==> config.mk <==
export PLATFORM = asap7
export DESIGN_NAME = mem_bus_arbiter
export DESIGN_NICKNAME = d
export VERILOG_FILES = /design/src/rtl/mem_bus_arbiter.sv
export SDC_FILE = /design/constraint.sdc
export NUM_CORES = 1
export LEC_CHECK = 0
export BUFFER_PORTS_ARGS = -buffer_cell BUFx2_ASAP7_75t_R
export CORE_UTILIZATION = 47
export CORNER = TC
export CTS_CLUSTER_DIAMETER = 25
export DETAILED_ROUTE_END_ITERATION = 8
export PLACE_DENSITY_LB_ADDON = 0.3
export SLEW_MARGIN = 5
export SYNTH_ARGS = -nofsm -noshare
export SYNTH_HDL_FRONTEND = slang
export SYNTH_SLANG_ARGS = --single-unit
==> constraint.sdc <==
# times in ps, capacitances in fF
create_clock -name clk -period 250 [get_ports clk]
set_clock_uncertainty 15 [all_clocks]
set_input_delay 0 -clock clk [delete_from_list [all_inputs] [get_ports clk]]
set_output_delay 0 -clock clk [all_outputs]
set_load 0.5 [all_outputs]
==> src/rtl/mem_bus_arbiter.sv <==
// Two-master (CPU datapath / loader-debug host) arbiter for a single-port memory bus.
// Round-robin tie-break with optional host burst retention (host_lock).
module mem_bus_arbiter #(
  parameter int ADDR_W    = 16,
  parameter int DATA_W    = 16,
  parameter int BURST_MAX = 8
) (
  input  logic              clk,
  input  logic              rst_n,
  input  logic              cpu_req,
  input  logic              cpu_we,
  input  logic [ADDR_W-1:0] cpu_addr,
  input  logic [DATA_W-1:0] cpu_wdata,
  output logic [DATA_W-1:0] cpu_rdata,
  output logic              cpu_ack,
  output logic              cpu_stall,
  input  logic              host_req,
  input  logic              host_we,
  input  logic [ADDR_W-1:0] host_addr,
  input  logic [DATA_W-1:0] host_wdata,
  output logic [DATA_W-1:0] host_rdata,
  output logic              host_ack,
  input  logic              host_lock,
  output logic [ADDR_W-1:0] mem_addr,
  output logic [DATA_W-1:0] mem_wdata,
  output logic              mem_we,
  output logic              mem_re,
  input  logic [DATA_W-1:0] mem_rdata
);

  typedef enum logic [1:0] {IDLE, ACCESS, RESP} state_t;
  typedef enum logic {GRANT_CPU, GRANT_HOST} grant_t;

  localparam logic [7:0] BURST_LAST = 8'(BURST_MAX - 1);

  state_t     state, state_nx;
  grant_t     grant, grant_nx, last_grant;
  logic [7:0] burst_cnt;
  logic       burst_hold;
  logic       cpu_elig, host_elig;

  // State register
  always_ff @(posedge clk or negedge rst_n) begin
    if (!rst_n) begin
      state      <= IDLE;
      grant      <= GRANT_CPU;
      last_grant <= GRANT_HOST;
    end else begin
      state <= state_nx;
      grant <= grant_nx;
      if (state != ACCESS && state_nx == ACCESS)
        last_grant <= grant_nx;
    end
  end

  // Next-state and grant selection; in RESP the just-acked side is masked
  // unless it is the host holding a live burst.
  always_comb begin
    state_nx  = state;
    grant_nx  = grant;
    cpu_elig  = 1'b0;
    host_elig = 1'b0;
    case (state)
      IDLE: begin
        cpu_elig  = cpu_req;
        host_elig = host_req;
      end
      RESP: begin
        cpu_elig  = cpu_req & (grant != GRANT_CPU);
        host_elig = host_req & ((grant != GRANT_HOST) | burst_hold);
      end
      default: ;
    endcase
    case (state)
      IDLE, RESP: begin
        if (cpu_elig || host_elig) begin
          state_nx = ACCESS;
          if (host_elig && (burst_hold || !cpu_elig || last_grant == GRANT_CPU))
            grant_nx = GRANT_HOST;
          else
            grant_nx = GRANT_CPU;
        end else begin
          state_nx = IDLE;
        end
      end
      ACCESS:  state_nx = RESP;
      default: state_nx = IDLE;
    endcase
  end

  // Burst bookkeeping, evaluated once per ACCESS cycle
  always_ff @(posedge clk or negedge rst_n) begin
    if (!rst_n) begin
      burst_cnt  <= '0;
      burst_hold <= 1'b0;
    end else if (state == ACCESS) begin
      if (grant == GRANT_CPU) begin
        burst_cnt  <= '0;
        burst_hold <= 1'b0;
      end else if (host_lock && burst_cnt < BURST_LAST) begin
        burst_cnt  <= burst_cnt + 8'd1;
        burst_hold <= 1'b1;
      end else begin
        burst_hold <= 1'b0;
        if (!host_lock)
          burst_cnt <= '0;
      end
    end
  end

  // Read data capture on the ACCESS->RESP edge
  always_ff @(posedge clk or negedge rst_n) begin
    if (!rst_n) begin
      cpu_rdata  <= '0;
      host_rdata <= '0;
    end else if (state == ACCESS) begin
      if (grant == GRANT_CPU && !cpu_we)
        cpu_rdata <= mem_rdata;
      if (grant == GRANT_HOST && !host_we)
        host_rdata <= mem_rdata;
    end
  end

  // Outputs
  always_comb begin
    mem_addr  = '0;
    mem_wdata = '0;
    mem_we    = 1'b0;
    mem_re    = 1'b0;
    cpu_ack   = 1'b0;
    host_ack  = 1'b0;
    case (state)
      ACCESS: begin
        if (grant == GRANT_HOST) begin
          mem_addr  = host_addr;
          mem_wdata = host_wdata;
          mem_we    = host_we;
          mem_re    = ~host_we;
        end else begin
          mem_addr  = cpu_addr;
          mem_wdata = cpu_wdata;
          mem_we    = cpu_we;
          mem_re    = ~cpu_we;
        end
      end
      RESP: begin
        cpu_ack  = (grant == GRANT_CPU);
        host_ack = (grant == GRANT_HOST);
      end
      default: ;
    endcase
    cpu_stall = cpu_req & ~cpu_ack;
  end

endmodule

==> flow_metrics.env, run 1 <==
export IMPL_outcome="complete, but fails checks"
export IMPL_violations="negative hold slack, negative setup slack"
export IMPL_yosys_area_share_adder_pct=0
export IMPL_hp_class="in2async"
export IMPL_reg2regPathDepth=7
export IMPL_wl_m4_um=158
export IMPL_synth_most_common_cell="AND2x2"
export IMPL_initialDrtViolationCount=101
export IMPL_synth_top_area_cell="DFFASRHQNx1"
export IMPL_timing_setup_tns_ps=-753
export IMPL_grt_overflow=0
export IMPL_cts_buffer_depth=2
export IMPL_die_x_um=11.0
export IMPL_grt_first_pass_wirelength_um=1790
export IMPL_cts_tree="done"
export IMPL_worstSkewPairLatency_ps=54
export IMPL_die_y_um=11.0
export IMPL_ys_types=29
export IMPL_wire_per_inst_um=1.83
export IMPL_drc=0
export IMPL_layout_drive_gt1_share_pct=60.6
export IMPL_dieArea_um2=121
export IMPL_area_delta_synth_final_pct=58.7
export IMPL_ir_worst_vdd_mv=7.83
export IMPL_first_global_vias=3948
export IMPL_antenna_cells=0
export IMPL_async_reset_ff_share_pct=100
export IMPL_cts_sinks=40
export IMPL_max_cap_viol_count=0
export IMPL_fmax_ghz=3.62
export IMPL_max_stage_delay_ps=69
export IMPL_synth_compound_area_share_pct=20.3
export IMPL_finalNetCount=655
export IMPL_syn_inst=304
export IMPL_cp_cell_sequence="BUFx3 > BUFx6f > OR4x1 > BUFx6f > NAND2x2 > BUFx3"
export IMPL_first_pass_iters=4
export IMPL_final_core_util_pct=75.7
export IMPL_postSynthAreaPerCell_um2=0.125
export IMPL_worst_pin_slew_ps=118
export IMPL_hold_viol=1
export IMPL_p_total_mw=1.37
export IMPL_cts_root_buf="BUFx2"
export IMPL_start_kind="flip-flop"
export IMPL_cp_slowest_cell="DFFASRHQNx1"
export IMPL_slew_violations=0
export IMPL_ys_warn_count=1
export IMPL_rsz0062_at_grt="true"
export IMPL_reg2reg_slack_ps=-5
export IMPL_critPathCaptureType="output port"
export IMPL_grtUsageTotal_pct=11.4
export IMPL_ys_flop_type="DFFASRHQNx1"
export IMPL_dp_slack_ps=18.3
export IMPL_hold_ws_ps=-0.281
export IMPL_critPathArrivalTime_ps=261
export IMPL_viasPerCell=6.38
export IMPL_route_m3_wl_um=566
export IMPL_relSlewSlack_pct=63.2
export IMPL_path_buf_inv=4
export IMPL_crit_type="reg2out"
export IMPL_initial_core_util_pct=47.7
export IMPL_cp_required_ps=235
export IMPL_placed_cells=552
export IMPL_setup_slack_ps=-26.1
export IMPL_n_fill_cell=418
export IMPL_ys_ff_latch=40
export IMPL_io_pins=156
export IMPL_synth_comb_area_leader="simple AND/OR/NAND/NOR gates"
export IMPL_path_max_fanout=3
export IMPL_rr_endpoint="host_rdata[6]$_DFFE_PN0P_"
export IMPL_path_clk_slew_ps=42
export IMPL_final_cell_area_um2=60.4
export IMPL_gp_congestion=0.562
export IMPL_num_rows=33
export IMPL_vias=4054
export IMPL_path_delay_family="buffers and inverters"
export IMPL_h_tree_depth=2
export IMPL_wl_um=1160
export IMPL_synthSimpleGateAreaFrac_pct=29.3
export IMPL_period_minus_slack_ps=276
export IMPL_synthTopCellsByArea="DFFASRHQNx1 40%, AND2x2 16%, AO21x1 13%, AND5x1 9.2%, INVx1 4.8%"
export IMPL_instances_no_fill=635
export IMPL_synthTopCellsByCount="69 x AND2x2, 55 x AO21x1, 42 x INVx1"
export IMPL_period_share_pct=110
export IMPL_leakage_nw=49.5
export IMPL_ant_nets=0
export IMPL_dpl_instance_area_um2=52.3
export IMPL_reg2reg_from="grant$_DFF_PN0_"
export IMPL_core_area_um2=79.9
export IMPL_powerDensity_nw_per_um2=22700
export IMPL_numPortBuffers=155
export IMPL_setup_viol=42
export IMPL_synth_top_area_share_pct=39.8
export IMPL_synth_xor_area_share_pct=0
export IMPL_yosysSeqAreaShare_pct=39.8
export IMPL_dp_hpwl_um=815
export IMPL_numCtsBuffers=5
export IMPL_netlist_area_um2=38.1
export IMPL_grt_max_degree=36
export IMPL_drt_m2_wl_um=319
routing by layer:
| metal | GRT usage (%) | share of wire (%) | vias up |
|---|---|---|---|
| M6 | 0 | 0 | 0 |
| M4 | 4.73 | 14 | 138 |
| M7 | 0 | 0 | - |
| M3 | 23.0 | 49 | 392 |
| M5 | 7.42 | 10 | 2 |
| M2 | 21.2 | 27 | 1997 |
| M1 | - | - | 1525 |
worst max-delay path by stage:
| stage | startpoint | end | slack, ps | depth (start not counted) |
|---|---|---|---|---|
| CTS | grant$_DFF_PN0_ | mem_re | -25 | 6 |
| finish | grant$_DFF_PN0_ | mem_re | -26 | 6 |
| global route | grant$_DFF_PN0_ | mem_re | -32 | 6 |
| floorplan | state[1]$_DFF_PN0_ | burst_hold$_DFFE_PN0P_ | 20 | 4 |
| detailed placement | grant$_DFF_PN0_ | mem_re | 18 | 5 |
| global placement | state[0]$_DFF_PN0_ | host_rdata[4]$_DFFE_PN0P_ | 21 | 4 |
tightest hold or removal path: stages:
cell and delay [ps]:
BUFx2 13, BUFx2 15, BUFx2 15, BUFx2 17
BUFx2 53
power by group:
group	leakage, nW	switching [mW]	total, mW	internal [mW]
combinational	42.0	0.398	0.929	0.531
clock	0.827	0.0653	0.106	0.0408
sequential	6.69	0.0378	0.338	0.300
cell usage in the layout, fill, tap and decap left out, drive strengths merged, types with 3 or more instances in the layout:
master     count
NAND2          3
AND5          30
BUF          250
AO21          65
DFFASRHQN     40
OR4            4
OA21           3
AND2          69
INV           45
TIEHI         40
flip-flops by register name, indices dropped and copies added (netlist names):
signal      flops
burst_cnt       3
burst_hold      1
cpu_rdata      16
grant           1
host_rdata     16
last_grant      1
state           2
kinds of logic (layout without fill, tap and decap cells):
group,count (synthesis),in the layout
AO/OA/AOI/OAI,78,78
buffers and inverters,69,295
flip-flops,40,40
other,1,40
AND/OR/NAND/NOR,116,116
cell type report:
cell class	instances	area, um^2	area share (%)
timing repair buffer	244	19.7	32.7
multi-input combinational	194	19.2	31.8
sequential	40	15.2	25.1
inverter	43	1.94	3.21
tap	66	1.92	3.18
tie	40	1.75	2.89
clock buffer	6	0.569	0.941
clock inverter	2	0.160	0.265
repair_timing:
action                                  in CTS  in global routing
resized for setup                           23                 23
hold buffers                                53                  1
pin swaps                                    2                  4
cloned                                       2                  2
setup buffers                               12                  5
hold endpoints to repair                    69                  1
endpoints found under the setup margin      37                 45
(Power assumes the default switching activity.)
==> run 2: changes to the inputs <==
==> constraint.sdc (replaced) <==
# times in ps, capacitances in fF
create_clock -name clk -period 250 [get_ports clk]
set_clock_uncertainty 15 [all_clocks]
set_input_delay 25 -clock clk [delete_from_list [all_inputs] [get_ports clk]]
set_output_delay 25 -clock clk [all_outputs]
set_load 0.5 [all_outputs]
==> flow_metrics.env, run 2 (synthesis results as in run 1) <==
export IMPL_numPortBuffers=155
export IMPL_first_pass_iters=4
export IMPL_die_y_um=11.0
export IMPL_cts_buffer_depth=2
export IMPL_critPathArrivalTime_ps=254
export IMPL_finalNetCount=618
export IMPL_final_cell_area_um2=58.0
export IMPL_setup_slack_ps=-44.0
export IMPL_wl_um=1080
export IMPL_cts_sinks=40
export IMPL_ir_worst_vdd_mv=7.46
export IMPL_final_cell_mix="171 x BUFx2, 60 x AND2x2, 55 x AO21x1"
export IMPL_area_delta_synth_final_pct=52.2
export IMPL_num_rows=33
export IMPL_slew_violations=0
export IMPL_outcome="complete, but fails checks"
export IMPL_rsz0062_at_grt="true"
export IMPL_initial_core_util_pct=47.7
export IMPL_grt_overflow=0
export IMPL_ant_nets=0
export IMPL_dp_slack_ps=8.70
export IMPL_worstSkewPairLatency_ps=54
export IMPL_critPathCaptureType="output port"
export IMPL_powerDensity_nw_per_um2=23300
export IMPL_instances_no_fill=598
export IMPL_numCtsBuffers=5
export IMPL_cp_required_ps=210
export IMPL_core_area_um2=79.9
export IMPL_setup_viol=37
export IMPL_grtUsageTotal_pct=10.5
export IMPL_start_kind="flip-flop"
export IMPL_viasPerCell=6.40
export IMPL_reg2regPathDepth=6
export IMPL_layout_commonest_cell="BUFx2"
export IMPL_leakage_nw=47.1
export IMPL_cts_root_buf="BUFx2"
export IMPL_reg_top3="cpu_rdata (16), host_rdata (16), burst_cnt (3)"
export IMPL_antenna_cells=0
export IMPL_placed_cells=556
export IMPL_cts_tree="done"
export IMPL_multi_input_area_um2=19.4
export IMPL_initialDrtViolationCount=112
export IMPL_drt_m2_wl_um=336
export IMPL_grt_max_degree=37
export IMPL_fmax_ghz=3.40
export IMPL_worst_pin_slew_ps=106
export IMPL_hp_class="in2reg"
export IMPL_dieArea_um2=121
export IMPL_relSlewSlack_pct=66.9
export IMPL_dpl_instance_area_um2=52.9
export IMPL_grt_first_pass_wirelength_um=1660
export IMPL_first_global_vias=3596
export IMPL_crit_type="reg2out"
export IMPL_hold_viol=0
export IMPL_die_x_um=11.0
export IMPL_violations="negative setup slack"
export IMPL_dp_hpwl_um=827
export IMPL_period_share_pct=118
export IMPL_final_core_util_pct=72.6
export IMPL_path_clk_slew_ps=35
export IMPL_max_cap_viol_count=0
export IMPL_vias=3830
export IMPL_path_max_fanout=6
export IMPL_io_pins=156
export IMPL_regArea_um2=15.2
export IMPL_holdPathStages=4
export IMPL_h_tree_depth=2
export IMPL_wire_per_inst_um=1.81
export IMPL_hold_ws_ps=9.42
export IMPL_period_minus_slack_ps=294
export IMPL_route_m3_wl_um=510
export IMPL_n_fill_cell=434
export IMPL_gp_congestion=0.616
export IMPL_drc=0
export IMPL_wl_m4_um=131
export IMPL_layout_drive_gt1_share_pct=57.3
[run 2: changes by cell type in the layout (fill, tap and decap cells not counted), moves of 4 or more]
cell	delta
AND2x2	-8
AND2x4	+8
BUFx3	+4
BUFx2	-38
BUFx6f	-4
[run 2: area by class of cell]
cell class / instances / area share [%]
multi-input combinational: 194 / 33.5
inverter: 43 / 3.34
timing repair buffer: 207 / 29.3
clock inverter: 1 / 0.126
tie: 40 / 3.02
tap: 66 / 3.32
sequential: 40 / 26.1
clock buffer: 7 / 1.23
[run 2: report_power, final]
group / total (mW) / switching (mW) / internal (mW) / leakage, nW
logic: 0.903 / 0.388 / 0.515 / 39.5
registers: 0.337 / 0.0368 / 0.300 / 6.69
clock network: 0.110 / 0.0609 / 0.0487 / 0.895
total: 1.35 / 0.486 / 0.864 / 47.1
[run 2: final timing paths]
path | startpoint | to | slack [ps]
worst max-delay path | grant$_DFF_PN0_ | mem_wdata[9] | -44
worst min-delay path | host_req | grant$_DFF_PN0_ | 9
worst max register to register | grant$_DFF_PN0_ | cpu_rdata[14]$_DFFE_PN0P_ | 3
worst min register to register | burst_cnt[2]$_DFFE_PN0P_ | burst_cnt[2]$_DFFE_PN0P_ | 48
max in group asynchronous | rst_n | grant$_DFF_PN0_ | 154
min in group asynchronous | rst_n | cpu_rdata[13]$_DFFE_PN0P_ | 10
[run 2: stage by stage]
step	power [mW]	TNS [ps]
2_1_floorplan	0.883	0
3_3_place_gp	1.12	0
3_5_place_dp	1.13	0
4_1_cts	1.31	-1484
5_1_grt	1.40	-1831
6_report	1.35	-1538
[run 2: repair_timing]
action                                  CTS  global route
hold buffers                             23             0
gates resized for setup                  26            18
endpoints found under the setup margin   37            44
gates cloned                              3             1
setup buffers                             6             1
pin swaps                                 5             4
endpoints found under the hold margin    61             0
[run 2: per-layer routing]
metal	track usage (%)	up-vias	part of all wire, %
M2	21.4	1897	31
M3	20.6	359	47
M4	4.13	123	12
M6	0	0	0
M7	0	-	0
M5	5.77	0	9.5
M1	-	1451	-
[run 2: critical path, cell delays in order (launching register included)]
cell,delay [ps]
DFFASRHQNx1,71
BUFx6f,29
BUFx6f,22
AND2x2,20
AO21x1,21
AND2x2,19
BUFx2,18
